[src/rtl/gantry_gate_deadtime.sv]
`default_nettype none
// =====================================================================
// Module   : gantry_gate_deadtime
// Purpose  : Dead-time insertion and shoot-through protection for the
//            three half-bridge legs of the gantry motor. Each leg runs
//            its own IDLE/DEAD/HI/LO state machine, so both switches of
//            a leg are never driven together. There is always at least
//            dead_time+1 idle cycles between one switch turning off and
//            the other switch turning on.
// Ports    : OPB_CLK    - bus clock. This is the only clock.
//            OPB_RST    - synchronous active-high reset.
//            PHASE_IN   - asynchronous commutation request. The pairs
//                         {5,4},{3,2},{1,0} are the {high,low} switches
//                         of legs A, B and C.
//            GATE_DI    - bus write data.
//            GATE_ADDR  - bus address. Only bits [2:0] are decoded.
//            GATE_WE    - single-cycle write strobe.
//            GATE_RE    - read strobe.
//            GATE_DO    - combinational read data. It is 0 when idle.
//            GATE_OUT   - protected gate drive. Same mapping as PHASE_IN.
//            GATE_FAULT - sticky shoot-through fault.
// Revision : 1.0 - initial release
// =====================================================================
module gantry_gate_deadtime #(
  parameter int DT_W = 8
) (
  input  logic        OPB_CLK,
  input  logic        OPB_RST,
  input  logic [5:0]  PHASE_IN,
  input  logic [31:0] GATE_DI,
  input  logic [31:0] GATE_ADDR,
  input  logic        GATE_WE,
  input  logic        GATE_RE,
  output logic [31:0] GATE_DO,
  output logic [5:0]  GATE_OUT,
  output logic        GATE_FAULT
);

  localparam logic [1:0]      ST_IDLE  = 2'd0;
  localparam logic [1:0]      ST_DEAD  = 2'd1;
  localparam logic [1:0]      ST_HI    = 2'd2;
  localparam logic [1:0]      ST_LO    = 2'd3;
  localparam logic [DT_W-1:0] DT_RESET = DT_W'(16);

  logic [5:0]      sync1_d, sync1_q;
  logic [5:0]      phase_s_d, phase_s_q;
  logic [DT_W-1:0] dead_time_d, dead_time_q;
  logic            enable_d, enable_q;
  logic            fault_d, fault_q;
  logic            wr_dt, wr_ctl, shoot, force_idle;
  logic [5:0]      leg_code;    // {C,B,A} state codes
  logic            unused_bits;

  assign unused_bits = ^{GATE_ADDR[31:3], GATE_DI[31:DT_W]};

  // Control registers and the shoot-through detector
  always_comb begin
    sync1_d   = PHASE_IN;
    phase_s_d = sync1_q;
    wr_dt     = GATE_WE && (GATE_ADDR[2:0] == 3'd1);
    wr_ctl    = GATE_WE && (GATE_ADDR[2:0] == 3'd2);

    dead_time_d = wr_dt  ? GATE_DI[DT_W-1:0] : dead_time_q;
    enable_d    = wr_ctl ? GATE_DI[0]        : enable_q;

    shoot = (phase_s_q[5] & phase_s_q[4]) |
            (phase_s_q[3] & phase_s_q[2]) |
            (phase_s_q[1] & phase_s_q[0]);

    // A new shoot-through request beats a simultaneous clear
    fault_d = shoot | (fault_q & ~(wr_ctl & GATE_DI[1]));

    // Use next-state values so the gates drop on the same edge that
    // raises the fault or applies the disabling write.
    force_idle = fault_d | ~enable_d;
  end

  always_ff @(posedge OPB_CLK) begin
    if (OPB_RST) begin
      sync1_q     <= '0;
      phase_s_q   <= '0;
      dead_time_q <= DT_RESET;
      enable_q    <= 1'b0;
      fault_q     <= 1'b0;
    end else begin
      sync1_q     <= sync1_d;
      phase_s_q   <= phase_s_d;
      dead_time_q <= dead_time_d;
      enable_q    <= enable_d;
      fault_q     <= fault_d;
    end
  end

  // Per-leg dead-time state machines. g = 0 is leg C, g = 2 is leg A.
  for (genvar g = 0; g < 3; g++) begin : g_leg
    logic [1:0]      req;
    logic [1:0]      state_d, state_q;
    logic [DT_W-1:0] cnt_d, cnt_q;
    logic [1:0]      drive_d, drive_q;

    assign req = phase_s_q[2*g +: 2];

    always_comb begin
      state_d = state_q;
      cnt_d   = cnt_q;
      if (force_idle) begin
        state_d = ST_IDLE;
        cnt_d   = '0;
      end else begin
        case (state_q)
          ST_IDLE: begin
            if (req == 2'b10 || req == 2'b01) begin
              state_d = ST_DEAD;
              cnt_d   = dead_time_q;
            end
          end
          ST_HI: begin
            if (req != 2'b10) begin
              state_d = ST_DEAD;
              cnt_d   = dead_time_q;
            end
          end
          ST_LO: begin
            if (req != 2'b01) begin
              state_d = ST_DEAD;
              cnt_d   = dead_time_q;
            end
          end
          ST_DEAD: begin
            // The count loaded at entry always runs to completion.
            // After that, an 11 request holds the leg here until the
            // fault forces it to IDLE.
            if (cnt_q != '0) begin
              cnt_d = cnt_q - DT_W'(1);
            end else if (req == 2'b10) begin
              state_d = ST_HI;
            end else if (req == 2'b01) begin
              state_d = ST_LO;
            end else if (req == 2'b00) begin
              state_d = ST_IDLE;
            end
          end
          default: state_d = ST_IDLE;
        endcase
      end
      // The drive is registered from the next state, so the gates
      // change on the same edge as the state.
      drive_d = {state_d == ST_HI, state_d == ST_LO};
    end

    always_ff @(posedge OPB_CLK) begin
      if (OPB_RST) begin
        state_q <= ST_IDLE;
        cnt_q   <= '0;
        drive_q <= 2'b00;
      end else begin
        state_q <= state_d;
        cnt_q   <= cnt_d;
        drive_q <= drive_d;
      end
    end

    assign GATE_OUT[2*g +: 2]     = drive_q;
    assign leg_code[4-2*g +: 2]   = state_q;
  end

  assign GATE_FAULT = fault_q;

  // Read mux
  always_comb begin
    GATE_DO = '0;
    if (GATE_RE) begin
      case (GATE_ADDR[2:0])
        3'd1:    GATE_DO = 32'(dead_time_q);
        3'd2:    GATE_DO = {30'b0, fault_q, enable_q};
        3'd3:    GATE_DO = {20'b0, leg_code, GATE_OUT};
        default: GATE_DO = '0;
      endcase
    end
  end

endmodule
`default_nettype wire
[config.mk]
export PLATFORM = asap7
export DESIGN_NAME = gantry_gate_deadtime
export DESIGN_NICKNAME = d
export VERILOG_FILES = /design/src/rtl/gantry_gate_deadtime.sv
export SDC_FILE = /design/constraint.sdc
export NUM_CORES = 1
export LEC_CHECK = 0
export ABC_AREA = 1
export ABC_CLOCK_PERIOD_IN_PS = 330
export BUFFER_PORTS_ARGS = -buffer_cell BUFx2_ASAP7_75t_R
export CORE_UTILIZATION = 60
export CORNER = BC
export CTS_BUF_LIST = BUFx4_ASAP7_75t_R
export DETAILED_ROUTE_END_ITERATION = 16
export PLACE_DENSITY = 0.9
export SYNTH_ARGS = -nofsm -noshare
export SYNTH_HDL_FRONTEND = slang
export SYNTH_SLANG_ARGS = --single-unit
[constraint.sdc]
# times in ps, capacitances in fF
create_clock -name OPB_CLK -period 330 [get_ports OPB_CLK]
set_clock_uncertainty 20 [all_clocks]
set_input_delay 0 -clock OPB_CLK [delete_from_list [all_inputs] [get_ports OPB_CLK]]
set_output_delay 0 -clock OPB_CLK [all_outputs]
set_load 5 [all_outputs]
-- After elaboration in Yosys (flattened, before gate mapping)
Cells that the tools add are included.
- flip-flop bits (word level): 58
- input bits: 74
- add/subtract/negate cells: 3
- eq/ne operators: 42
- multiplexer cells: 45
- bitwise gates (word level): 11
- reductions and logical operators: 18
- operators by type and width (kind ; count):
    8-bit 2-to-1 mux ; 12
    8-bit one-hot mux with 4 select lines ; 3
    2-bit 2-to-1 mux ; 24
    12-bit one-hot mux with 3 select lines ; 1
    2-bit == test (second input constant) ; 15
    2-bit != test (second input constant) ; 15
    2-bit one-hot mux with 4 select lines ; 3
    8-bit nonzero test ; 3
    8-bit by 1-bit subtractor with 8-bit output (second input constant) ; 3
    2-bit by 1-bit == test with 1-bit output (second input constant) ; 6
    2-bit logical NOT ; 6
    12-bit 2-to-1 mux ; 1
    4-bit AND reduction ; 3
    3-bit by 2-bit == test with 1-bit output (second input constant) ; 2
    2-bit by 1-bit != test with 1-bit output (second input constant) ; 3
    1-bit AND ; 5
    1-bit bitwise OR ; 4
    3-bit by 1-bit == test with 1-bit output (second input constant) ; 1
    1-bit logical OR ; 3
    1-bit logical AND ; 2
    1-bit inverter ; 2
    2-bit OR reduction ; 1
    1-bit 2-to-1 mux ; 1

-- Depth between registers and ports, before layout
Gate-level depths: netlist of the first run.
- depth after elaboration: 9
- gate-level depth with buffers: 10
- mapped depth without buffers: 10

-- Worst setup path after synthesis of the first run
No wires, ideal clock.
- path type: reg2reg
- start point: register g_leg[0].state_q[0]
- end point: register g_leg[0].cnt_q[1]
- library setup time: 15.1 ps
- arrival: 180.6 ps
- setup slack: 114.3 ps
- stages on the path, launching flop included: 10
- path buffers: 0
- period minus slack after synthesis: 215.7 ps
- cells stage by stage: DFFHQNx1 INVx1 NOR2x1 NAND2x1 NAND2x1 NOR2x1 NAND2x2 INVx4 NOR2x1 OA21x2
- longest elaborated chain between the ends: 3
- ends and longest elaborated chain (element ; RTL line ; RTL):
    start, declared ; 97 ; logic [1:0] state_d, state_q;
    start signal, assigned ; 157 ; state_q <= state_d;
    2-bit by 1-bit == test with 1-bit output, or another cell as far along ; 110 ; case (state_q)
    2-bit != test (no line) ; n/a ;
    4-bit AND reduction (no line) ; n/a ;
    end signal, assigned ; 158 ; cnt_q <= cnt_d;
    end, declared ; 98 ; logic [DT_W-1:0] cnt_d, cnt_q;
Several ways; a longest one is shown, not always the timed one.
A chain may end at the register's enable or synchronous reset.

-- Worst setup path in the final report of the first run
- start point: register g_leg[1].state_q[1]
- end point: register g_leg[1].cnt_q[6]
- longest elaborated chain between the ends: 3
- ends and longest elaborated chain (element ; RTL line):
    start, declared ; 97
    start signal, assigned ; 157
    2-bit by 1-bit == test with 1-bit output, or another cell as far along ; 110
    2-bit != test (no line) ; n/a
    4-bit AND reduction (no line) ; n/a
    end signal, assigned ; 158
    end, declared ; 98
Several ways; a longest one is shown, not always the timed one.

==> impl_metrics.env, run 1 <==
export IMPL_reg2reg_to="g_leg[1].cnt_q[6]$_SDFFE_PP0P_"
export IMPL_areaGrowthSynthToFinish_pct=19.6
export IMPL_ys_warn_count=1
export IMPL_critPathTopFamily="simple AND/OR/NAND/NOR gates"
export IMPL_diodes=0
export IMPL_critPathSlowestCell="DFFHQNx1"
export IMPL_max_freq_mhz=4110
export IMPL_finalSetupTns_ps=0
export IMPL_critPathBufInv=2
export IMPL_cp_slowest_stage_delay_ps=54
export IMPL_grt_first_pass_wirelength_mm=2.17
export IMPL_core_um2=89.8
export IMPL_end_kind="flop"
export IMPL_nNetsFinal=660
export IMPL_rows=35
export IMPL_seq_area_frac_synth=0.310
export IMPL_ff_latch_area_um2=16.9
export IMPL_peakVddDrop_mv=2.67
export IMPL_min_path_cells=7
export IMPL_drt_pass1_iter_count=4
export IMPL_max_slew_margin_rel=0.696
export IMPL_syn_area_um2=54.5
export IMPL_ios=113
export IMPL_hp_start="PHASE_IN[5]"
export IMPL_numCtsBuffers=9
export IMPL_synth_xor_xnor_area_share=0.0206
export IMPL_wl_mm=1.38
export IMPL_rsz0062_at_grt="no"
export IMPL_setup_violations_final=0
export IMPL_die_x_um=11.5
export IMPL_ys_types=33
export IMPL_vias=4479
export IMPL_hold_viol=0
export IMPL_cp_required_ps=348
export IMPL_die_h_um=11.5
export IMPL_remaining_drc_errors=0
export IMPL_yosysTopAreaCellShare=0.310
export IMPL_min_path_type="primary input to flop"
export IMPL_gr_usage_all_layers=0.128
export IMPL_cts_htree_levels=3
export IMPL_criticalPathCategory="flop to flop"
export IMPL_dpl_hpwl_um=773
export IMPL_grt_pass1_vias=4408
export IMPL_fillCellCount=278
export IMPL_syn_avg_cell_area_um2=0.117
export IMPL_grt_remaining_overflow=0
export IMPL_worst_ep_arrival_time_ps=261
export IMPL_synthTopCellsByArea="DFFHQNx1, NOR2x1, NAND2x1, AOI21x1, INVx1"
export IMPL_drv_slew=0
export IMPL_setup_ws_ps=86.5
export IMPL_cp_depth=8
export IMPL_worstSkewPairLatency_ps=47
export IMPL_initial_core_util=0.607
export IMPL_reg2regPathDepth=8
export IMPL_ys_seq_elements=58
export IMPL_path_max_fanout=6
export IMPL_cts_root_buf="BUFx4"
export IMPL_crit_chain="INVx1 > NOR2x1 > INVx1 > NOR2x1 > NOR2x1 > NAND2x1 > NAND2x1 > NOR2x1"
export IMPL_cpMostUsedCell="NOR2x1"
export IMPL_die_area_um2=133
export IMPL_final_cell_mix="BUFx2, NOR2x1, NAND2x1"
export IMPL_startpoint_type="flop"
export IMPL_synth_comb_area_leader="simple AND/OR/NAND/NOR gates"
export IMPL_vias_per_cell=6.78
export IMPL_min_to="phase_s_d[5]$_SDFF_PP0_"
export IMPL_power_density_nw_per_um2=8640
export IMPL_r2r_start="g_leg[1].state_q[1]$_SDFF_PP0_"
export IMPL_grt_max_degree=17
export IMPL_clock_path_buffers=2
export IMPL_synth_simple_area_share=0.348
export IMPL_max_cap_violations=0
export IMPL_syn_instance_count=465
export IMPL_place_ws_ps=98.4
export IMPL_drt_iter0_drc=119
export IMPL_globalplace_congestion=0.545
export IMPL_portBuffers=39
export IMPL_antenna_left=0
export IMPL_tightest_slew_ps=97.2
export IMPL_cts_setup_buffers=0
export IMPL_wire_per_inst_um=2.08
export IMPL_status="finished, final reports clean"
export IMPL_min_period_over_period=0.738
export IMPL_synth_adder_area_share=0
export IMPL_drive_gt1_frac=0.343
export IMPL_clock_sinks=58
export IMPL_yosysTopAreaCell="DFFHQNx1"
export IMPL_cts_tree="built"
export IMPL_mostFrequentLayoutCell="BUFx2"
export IMPL_period_needed_ps=243
export IMPL_reg2reg_slack_ps=87
export IMPL_path_clk_slew_ps=18
export IMPL_cellLeakagePower_uw=0.0405
export IMPL_multiInputGateArea_um2=31.7
export IMPL_synth_compound_area_frac=0.213
how the worst max path moves through the flow:
stage	from	to	slack, ps
floorplan	g_leg[0].state_q[0]$_SDFF_PP0_	g_leg[0].cnt_q[1]$_SDFFE_PP0P_	114
global placement	g_leg[1].state_q[1]$_SDFF_PP0_	g_leg[1].cnt_q[6]$_SDFFE_PP0P_	99
detailed placement	g_leg[1].state_q[1]$_SDFF_PP0_	g_leg[1].cnt_q[6]$_SDFFE_PP0P_	98
CTS	g_leg[2].state_q[1]$_SDFF_PP0_	g_leg[2].cnt_q[6]$_SDFFE_PP0P_	101
global route	g_leg[1].state_q[1]$_SDFF_PP0_	g_leg[1].cnt_q[6]$_SDFFE_PP0P_	82
finish	g_leg[1].state_q[1]$_SDFF_PP0_	g_leg[1].cnt_q[6]$_SDFFE_PP0P_	87
metal layers:
layer / track usage / wire length [µm]
M2: 0.239 / 412
M3: 0.295 / 756
M4: 0.0368 / 153
M5: 0.0437 / 55
M6: 0 / 0
M7: 0 / 0
state kept, by name, indices dropped and copies added, names as in the netlist:
register and count:
g_leg.cnt_q 24, dead_time_q 8, g_leg.drive_q 6, g_leg.state_q 6, phase_s_d 6, phase_s_q 6, GATE_FAULT 1, enable_q 1
per-stage QoR:
stage	instance area (µm²)	power, µW	std cells	hold slack, ps	util
global placement	57.7	353	563	-6.19	0.643
finish	65.2	563	661	3.86	0.725
CTS	65.2	553	661	0.407	0.725
detailed placement	57.7	354	563	-6.08	0.643
global route	65.2	571	661	4.04	0.725
floorplan	55.3	348	484	-23.1	-
cells in the mapped netlist:
cell	count
NOR2x1	73
NAND2x1	66
INVx1	61
DFFHQNx1	58
AOI21x1	31
BUFx2	28
AO21x1	23
OA21x2	19
OAI21x1	19
AND2x2	17
NAND3x1	8
AO32x1	6
NAND2x2	6
NOR3x1	6
AND3x1	5
NOR2x2	5
AOI22x1	4
BUFx3	4
XNOR2x2	4
OR4x1	3
XOR2x2	3
AND4x1	2
BUFx12f	2
INVx2	2
OAI22x1	2
AND4x2	1
INVx3	1
INVx4	1
NAND3x2	1
OA211x2	1
OA22x2	1
OR3x1	1
TIELOx1	1
what timing repair did:
action,in CTS,in global routing
endpoints found under the setup margin,0,0
resized for setup,0,0
hold endpoints to repair,39,0
hold buffers,82,0
cell type report:
type	count	area share
multi-input cells	307	0.486
clock buffers	9	0.0141
well taps	70	0.0313
inverters	65	0.0452
flip-flops and latches	58	0.260
repair buffers	125	0.142
clock inverters	7	0.00850
tie cells	20	0.0134
report_power, final:
group	internal (µW)	leakage, µW	total (µW)	switching (µW)
clock	76.8	0.00108	194	118
sequential	268	0.00948	274	5.14
combinational	37.8	0.0299	95.3	57.4
worst min-delay path, cell delays in order:
cell and delay, ps:
BUFx2 10, BUFx2 12, BUFx2 12, BUFx2 12
BUFx2 12, AND2x2 13, BUFx2 12
cells by family (layout without fill, tap and decap cells):
family,Yosys count,in the layout
xor+xnor,7,7
other cells,1,20
buf+inv,99,206
flops,58,58
compound gates,106,106
simple gates,194,194
No activity file was read; power rests on OpenSTA's default activity.
==> run 2, diff against run 1 <==
Settings changed: ABC_AREA 1 to 0, ABC_CLOCK_PERIOD_IN_PS 330 to 240, CORE_UTILIZATION 60 to 55, PLACE_DENSITY 0.9 to 0.84.
Clock period 330 ps to 240 ps, I/O delays scaled along.
==> run 2 against run 1 <==
Compared with the run above:
- hold slack got worse by 2.0 ps
- first-iteration DRC count grew 6.7%
- clock-buffer cell count unchanged
- worst setup slack got worse by 67 ps
- maximum frequency is 10% higher
- register-to-register slack worse by 67 ps
- utilization decreased by 4.3 points
- sequential power increased by 38%
- synthesized cell count decreased by 11%
- cell count fell by 8.5%
- sequential cell count unchanged
- combinational power grew 29%
- critical endpoint is now g_leg[1].drive_q[1]$_SDFF_PP0_
- largest power group unchanged
==> impl_metrics.env, run 2 <==
export IMPL_status="finished, final reports clean"
export IMPL_ios=113
export IMPL_clock_sinks=58
export IMPL_top_regs="g_leg.cnt_q (24), dead_time_q (8)"
export IMPL_rsz0062_at_grt="no"
export IMPL_finalNonFillerCells=605
export IMPL_syn_area_um2=51.2
export IMPL_largest_register="g_leg.cnt_q"
export IMPL_cts_tree="built"
export IMPL_grt_first_pass_wirelength_mm=1.87
export IMPL_wire_per_inst_um=1.93
export IMPL_grt_pass1_vias=4052
export IMPL_diodes=0
export IMPL_fillCellCount=391
export IMPL_max_cap_violations=0
export IMPL_grt_remaining_overflow=0
export IMPL_drt_pass1_iter_count=4
export IMPL_nNetsFinal=604
export IMPL_vias_per_cell=6.92
export IMPL_end_kind="flop"
export IMPL_drive_gt1_frac=0.452
export IMPL_die_x_um=11.6
export IMPL_cp_required_ps=257
export IMPL_path_max_fanout=7
export IMPL_dpl_cell_area_um2=54.9
export IMPL_cts_resized=0
export IMPL_timing_hold_ws_ps=1.88
export IMPL_cts_root_buf="BUFx4"
export IMPL_final_cell_mix="BUFx2, DFFHQNx1, INVx1"
export IMPL_hold_viol=0
export IMPL_startpoint_type="flop"
export IMPL_drt_iter0_drc=127
export IMPL_remaining_drc_errors=0
export IMPL_synthTopCellsByArea="DFFHQNx1, OA21x2, BUFx2, AND4x1, AOI21x1"
export IMPL_die_h_um=11.6
export IMPL_worst_ep_arrival_time_ps=238
export IMPL_largest_register_ffs=24
export IMPL_synth_common_cells="DFFHQNx1, INVx1, BUFx2, OA21x2, NAND2x1"
export IMPL_ys_seq_elements=58
export IMPL_synthArstFlopShare=0
export IMPL_peakVddDrop_mv=6.42
export IMPL_drv_slew=0
export IMPL_finalSetupTns_ps=0
export IMPL_power_density_nw_per_um2=12600
export IMPL_setup_violations_final=0
export IMPL_die_area_um2=136
export IMPL_initial_core_util=0.564
export IMPL_antenna_left=0
export IMPL_fin_area_um2=62.0
export IMPL_ys_flop_type="DFFHQNx1"
export IMPL_yosysTopAreaCell="DFFHQNx1"
export IMPL_min_period_over_period=0.921
export IMPL_mostFrequentLayoutCell="BUFx2"
export IMPL_syn_avg_cell_area_um2=0.124
export IMPL_synthMostInstantiatedCell="DFFHQNx1"
export IMPL_gr_usage_all_layers=0.106
export IMPL_placed_cells=514
export IMPL_max_slew_margin_rel=0.683
export IMPL_vias=4189
export IMPL_syn_instance_count=412
export IMPL_ys_warn_count=1
export IMPL_path_clk_slew_ps=18
export IMPL_clock_path_buffers=2
export IMPL_cellLeakagePower_uw=0.0403
export IMPL_globalplace_congestion=0.551
export IMPL_cts_htree_levels=3
export IMPL_tightest_slew_ps=101
export IMPL_wl_mm=1.17
export IMPL_core_um2=90.8
export IMPL_areaGrowthSynthToFinish_pct=21.0
export IMPL_max_freq_mhz=4530
export IMPL_yosysTopAreaCellShare=0.330
export IMPL_numCtsBuffers=9
export IMPL_period_needed_ps=221
export IMPL_dpl_hpwl_um=745
export IMPL_ys_types=34
export IMPL_rows=35
export IMPL_reg2reg_slack_ps=19
export IMPL_criticalPathCategory="flop to flop"
export IMPL_min_path_type="primary input to flop"
export IMPL_worstSkewPairLatency_ps=47
export IMPL_seq_area_frac_synth=0.330
export IMPL_portBuffers=39
export IMPL_grt_max_degree=23
run 2: cell types whose count changed after synthesis, moves of 14 or more:
cell / change
AND3x1: +14
OAI21x1: -16
OA211x2: +16
NOR2x1: -52
AND4x1: +22
INVx1: -16
NAND2x1: -41
OR3x1: +17
run 2: what timing repair did:
item,CTS,global route
hold endpoints to repair,32,0
hold buffers,75,0
setup buffers,0,0
run 2: path summary, 6_finish.rpt:
check	from	end	cells after the start
hold reg to reg	phase_s_d[0]$_SDFF_PP0_	phase_s_q[0]$_SDFF_PP0_	1
hold / removal	GATE_DI[6]	dead_time_q[6]$_SDFFE_PP0P_	6
setup reg to reg	g_leg[1].cnt_q[3]$_SDFFE_PP0P_	g_leg[1].drive_q[1]$_SDFF_PP0_	5
setup / recovery	g_leg[1].cnt_q[3]$_SDFFE_PP0P_	g_leg[1].drive_q[1]$_SDFF_PP0_	5
run 2: area by class of cell:
class                      instances  area, µm²  share of cell area
sequential                        58       16.9               0.273
timing repair buffer             132       9.89               0.160
clock buffer                       9      0.919              0.0148
tap                               70       2.04              0.0329
inverter                          45       1.97              0.0318
clock inverter                     7      0.656              0.0106
tie                               20      0.875              0.0141
multi-input combinational        264       28.7               0.463
run 2: layer usage:
metal  wire, µm  global-route usage  up-vias
M4          133              0.0417       51
M6            0                   0        0
M2          389               0.218     2198
M3          595               0.221      305
M1            -                   -     1633
M7            0                   0        -
M5           46              0.0364        2
run 2: logic make-up (layout without fill, tap and decap cells):
group	after synthesis	after routing	share of synthesized area
compound gates	106	106	0.263
xor+xnor	5	5	0.0157
buf+inv	89	193	0.108
flops	58	58	0.330
other cells	1	20	0.000854
simple gates	153	153	0.282
run 2: per-stage QoR:
step	utilization	worst slack (ps)	power, µW
5_1_grt	0.682	15.1	791
3_5_place_dp	0.605	19.4	486
6_report	0.682	19.0	778
4_1_cts	0.682	21.8	772
2_1_floorplan	-	10.9	479
3_3_place_gp	0.605	20.3	485
run 2: worst max-delay path, stage by stage, from the launching register on:
cell,delay (ps)
DFFHQNx1,49
AND5x1,44
AND4x1,33
AND2x2,26
AO21x1,15
AND4x1,23
run 2: power breakdown:
part	total, µW	switching (µW)	internal (µW)
sequential	378	7.98	370
clock	277	167	110
combinational	123	67.4	55.9
total	778	243	535
==> run 3, diff against run 2 <==
Settings changed: SETUP_SLACK_MARGIN set to 20.0.
==> run 3 against run 2 <==
Compared with the run above:
- sequential cell count unchanged
- worst setup slack improved by 2.6 ps
- cell count is 1.3% higher
- sequential power about the same
- utilization increased by 1.2 points
- register-to-register slack better by 3 ps
- total power rose by 1.1%
- hold slack got worse by 0.20 ps
- die area did not move
- maximum frequency up 1.2%
- sequential share of layout area is 0.41 points lower
- first-iteration DRC count down 24%
==> impl_metrics.env, run 3 (same netlist as run 2, synthesis figures left out) <==
export IMPL_cts_root_buf="BUFx4"
export IMPL_globalplace_congestion=0.580
export IMPL_initial_core_util=0.564
export IMPL_power_density_nw_per_um2=12500
export IMPL_remaining_drc_errors=0
export IMPL_crit_chain="XOR2x2 > NOR3x1 > NOR3x1 > AND4x1 > OA31x2"
export IMPL_largest_register="g_leg.cnt_q"
export IMPL_criticalPathCategory="flop to flop"
export IMPL_setup_violations_final=0
export IMPL_peakVddDrop_mv=4.20
export IMPL_rsz0062_at_grt="yes"
export IMPL_clkPwrFrac=0.360
export IMPL_critPathSlowestCell="DFFHQNx1"
export IMPL_final_cell_mix="BUFx2, DFFHQNx1, INVx1"
export IMPL_m2Wirelength_um=419
export IMPL_ios=113
export IMPL_hold_viol=0
export IMPL_max_slew_margin_rel=0.659
export IMPL_max_freq_mhz=4580
export IMPL_cp_required_ps=259
export IMPL_clock_sinks=58
export IMPL_p_switching_uw=249
export IMPL_die_x_um=11.6
export IMPL_p_seq_frac=0.480
export IMPL_tightest_slew_ps=109
export IMPL_swShare=0.317
export IMPL_areaGrowthSynthToFinish_pct=23.1
export IMPL_status="finished, final reports clean"
export IMPL_cp_slowest_stage_delay_ps=53
export IMPL_wire_per_inst_um=1.95
export IMPL_cpMostUsedCell="NOR3x1"
export IMPL_gr_usage_all_layers=0.109
export IMPL_path_max_fanout=10
export IMPL_largest_register_ffs=24
export IMPL_p_int_uw=537
export IMPL_mostFrequentLayoutCell="BUFx2"
export IMPL_drive_gt1_frac=0.466
export IMPL_vias=4239
export IMPL_wl_mm=1.20
export IMPL_wl_m4_um=118
export IMPL_grt_pass1_vias=4095
export IMPL_top_regs="g_leg.cnt_q (24), dead_time_q (8)"
export IMPL_min_path_type="primary input to flop"
export IMPL_placed_cells=517
export IMPL_drt_iter0_drc=96
export IMPL_min_period_over_period=0.910
export IMPL_die_area_um2=136
export IMPL_nNetsFinal=612
export IMPL_diodes=0
export IMPL_worstSkewPairLatency_ps=48
export IMPL_finalNonFillerCells=613
export IMPL_grt_first_pass_wirelength_mm=1.91
export IMPL_die_h_um=11.6
export IMPL_cts_tree="built"
export IMPL_max_cap_violations=0
export IMPL_rows=35
export IMPL_drv_slew=0
export IMPL_startpoint_type="flop"
export IMPL_path_clk_slew_ps=20
export IMPL_period_needed_ps=218
export IMPL_drt_pass1_iter_count=4
export IMPL_numCtsBuffers=9
export IMPL_clock_path_buffers=2
export IMPL_antenna_left=0
export IMPL_finalSetupTns_ps=0
export IMPL_cellLeakagePower_uw=0.0412
export IMPL_cts_htree_levels=3
export IMPL_top_layer="M5"
export IMPL_grt_remaining_overflow=0
export IMPL_core_um2=90.8
export IMPL_dpl_hpwl_um=748
export IMPL_grt_max_degree=23
export IMPL_fillCellCount=407
export IMPL_wl_m3_um=618
export IMPL_worst_ep_arrival_time_ps=238
export IMPL_p_comb_frac=0.160
export IMPL_vias_per_cell=6.92
export IMPL_end_kind="flop"
export IMPL_portBuffers=39
run 3: layer usage:
metal / global-route usage / up-vias
M1: - / 1652
M2: 0.225 / 2249
M3: 0.233 / 285
M4: 0.0372 / 53
M5: 0.0315 / 0
M6: 0 / 0
M7: 0 / -
run 3: final cells by class:
| class | instances | area [µm²] | area share |
|---|---|---|---|
| clock inverters | 7 | 0.846 | 0.0134 |
| clock buffers | 9 | 0.919 | 0.0146 |
| tie cells | 20 | 0.875 | 0.0139 |
| flip-flops and latches | 58 | 16.9 | 0.269 |
| well taps | 70 | 2.04 | 0.0324 |
| inverters | 45 | 1.97 | 0.0312 |
| multi-input cells | 265 | 29.0 | 0.460 |
| repair buffers | 139 | 10.4 | 0.166 |
run 3: final timing paths:
check                                         to                    start  depth (start not counted)  slack [ps]
hold reg to reg          phase_s_q[4]$_SDFF_PP0_  phase_s_d[4]$_SDFF_PP0_                          1          14
setup / recovery  g_leg[0].cnt_q[0]$_SDFFE_PP0P_  phase_s_q[0]$_SDFF_PP0_                          5          22
setup reg to reg  g_leg[0].cnt_q[0]$_SDFFE_PP0P_  phase_s_q[0]$_SDFF_PP0_                          5          22
hold / removal           phase_s_d[4]$_SDFF_PP0_              PHASE_IN[4]                          7           2
run 3: through the flow:
stage	area (µm²)	setup slack [ps]	total power (µW)	hold WS, ps	util
global placement	55.4	19.9	485	-6.17	0.610
finish	63.0	21.6	786	1.68	0.694
CTS	62.9	20.3	777	0.117	0.692
floorplan	52.3	20.1	480	-17.8	-
global route	63.0	18.0	799	0.872	0.694
detailed placement	55.4	19.5	486	-6.16	0.610
run 3: power groups by stage:
stage	Clock [µW]	Sequential [µW]	Combinational, µW
finish	283	377	126
global route	292	377	130
CTS	278	377	122
detailed placement	0	391	95.7
global placement	0	391	94.5
floorplan	0	389	90.2
run 3: worst max-delay path: cells and delay by family, from the launching register on:
kind,cells,cell delay (ps)
compound gates,1,21
flops,1,53
xor+xnor,1,33
simple gates,3,83
run 3: timing repair:
action,4_1_cts,5_1_grt
endpoints found under the setup margin,0,13
resized for setup,0,2
hold endpoints to repair,32,0
hold buffers,79,0
setup buffers,0,0
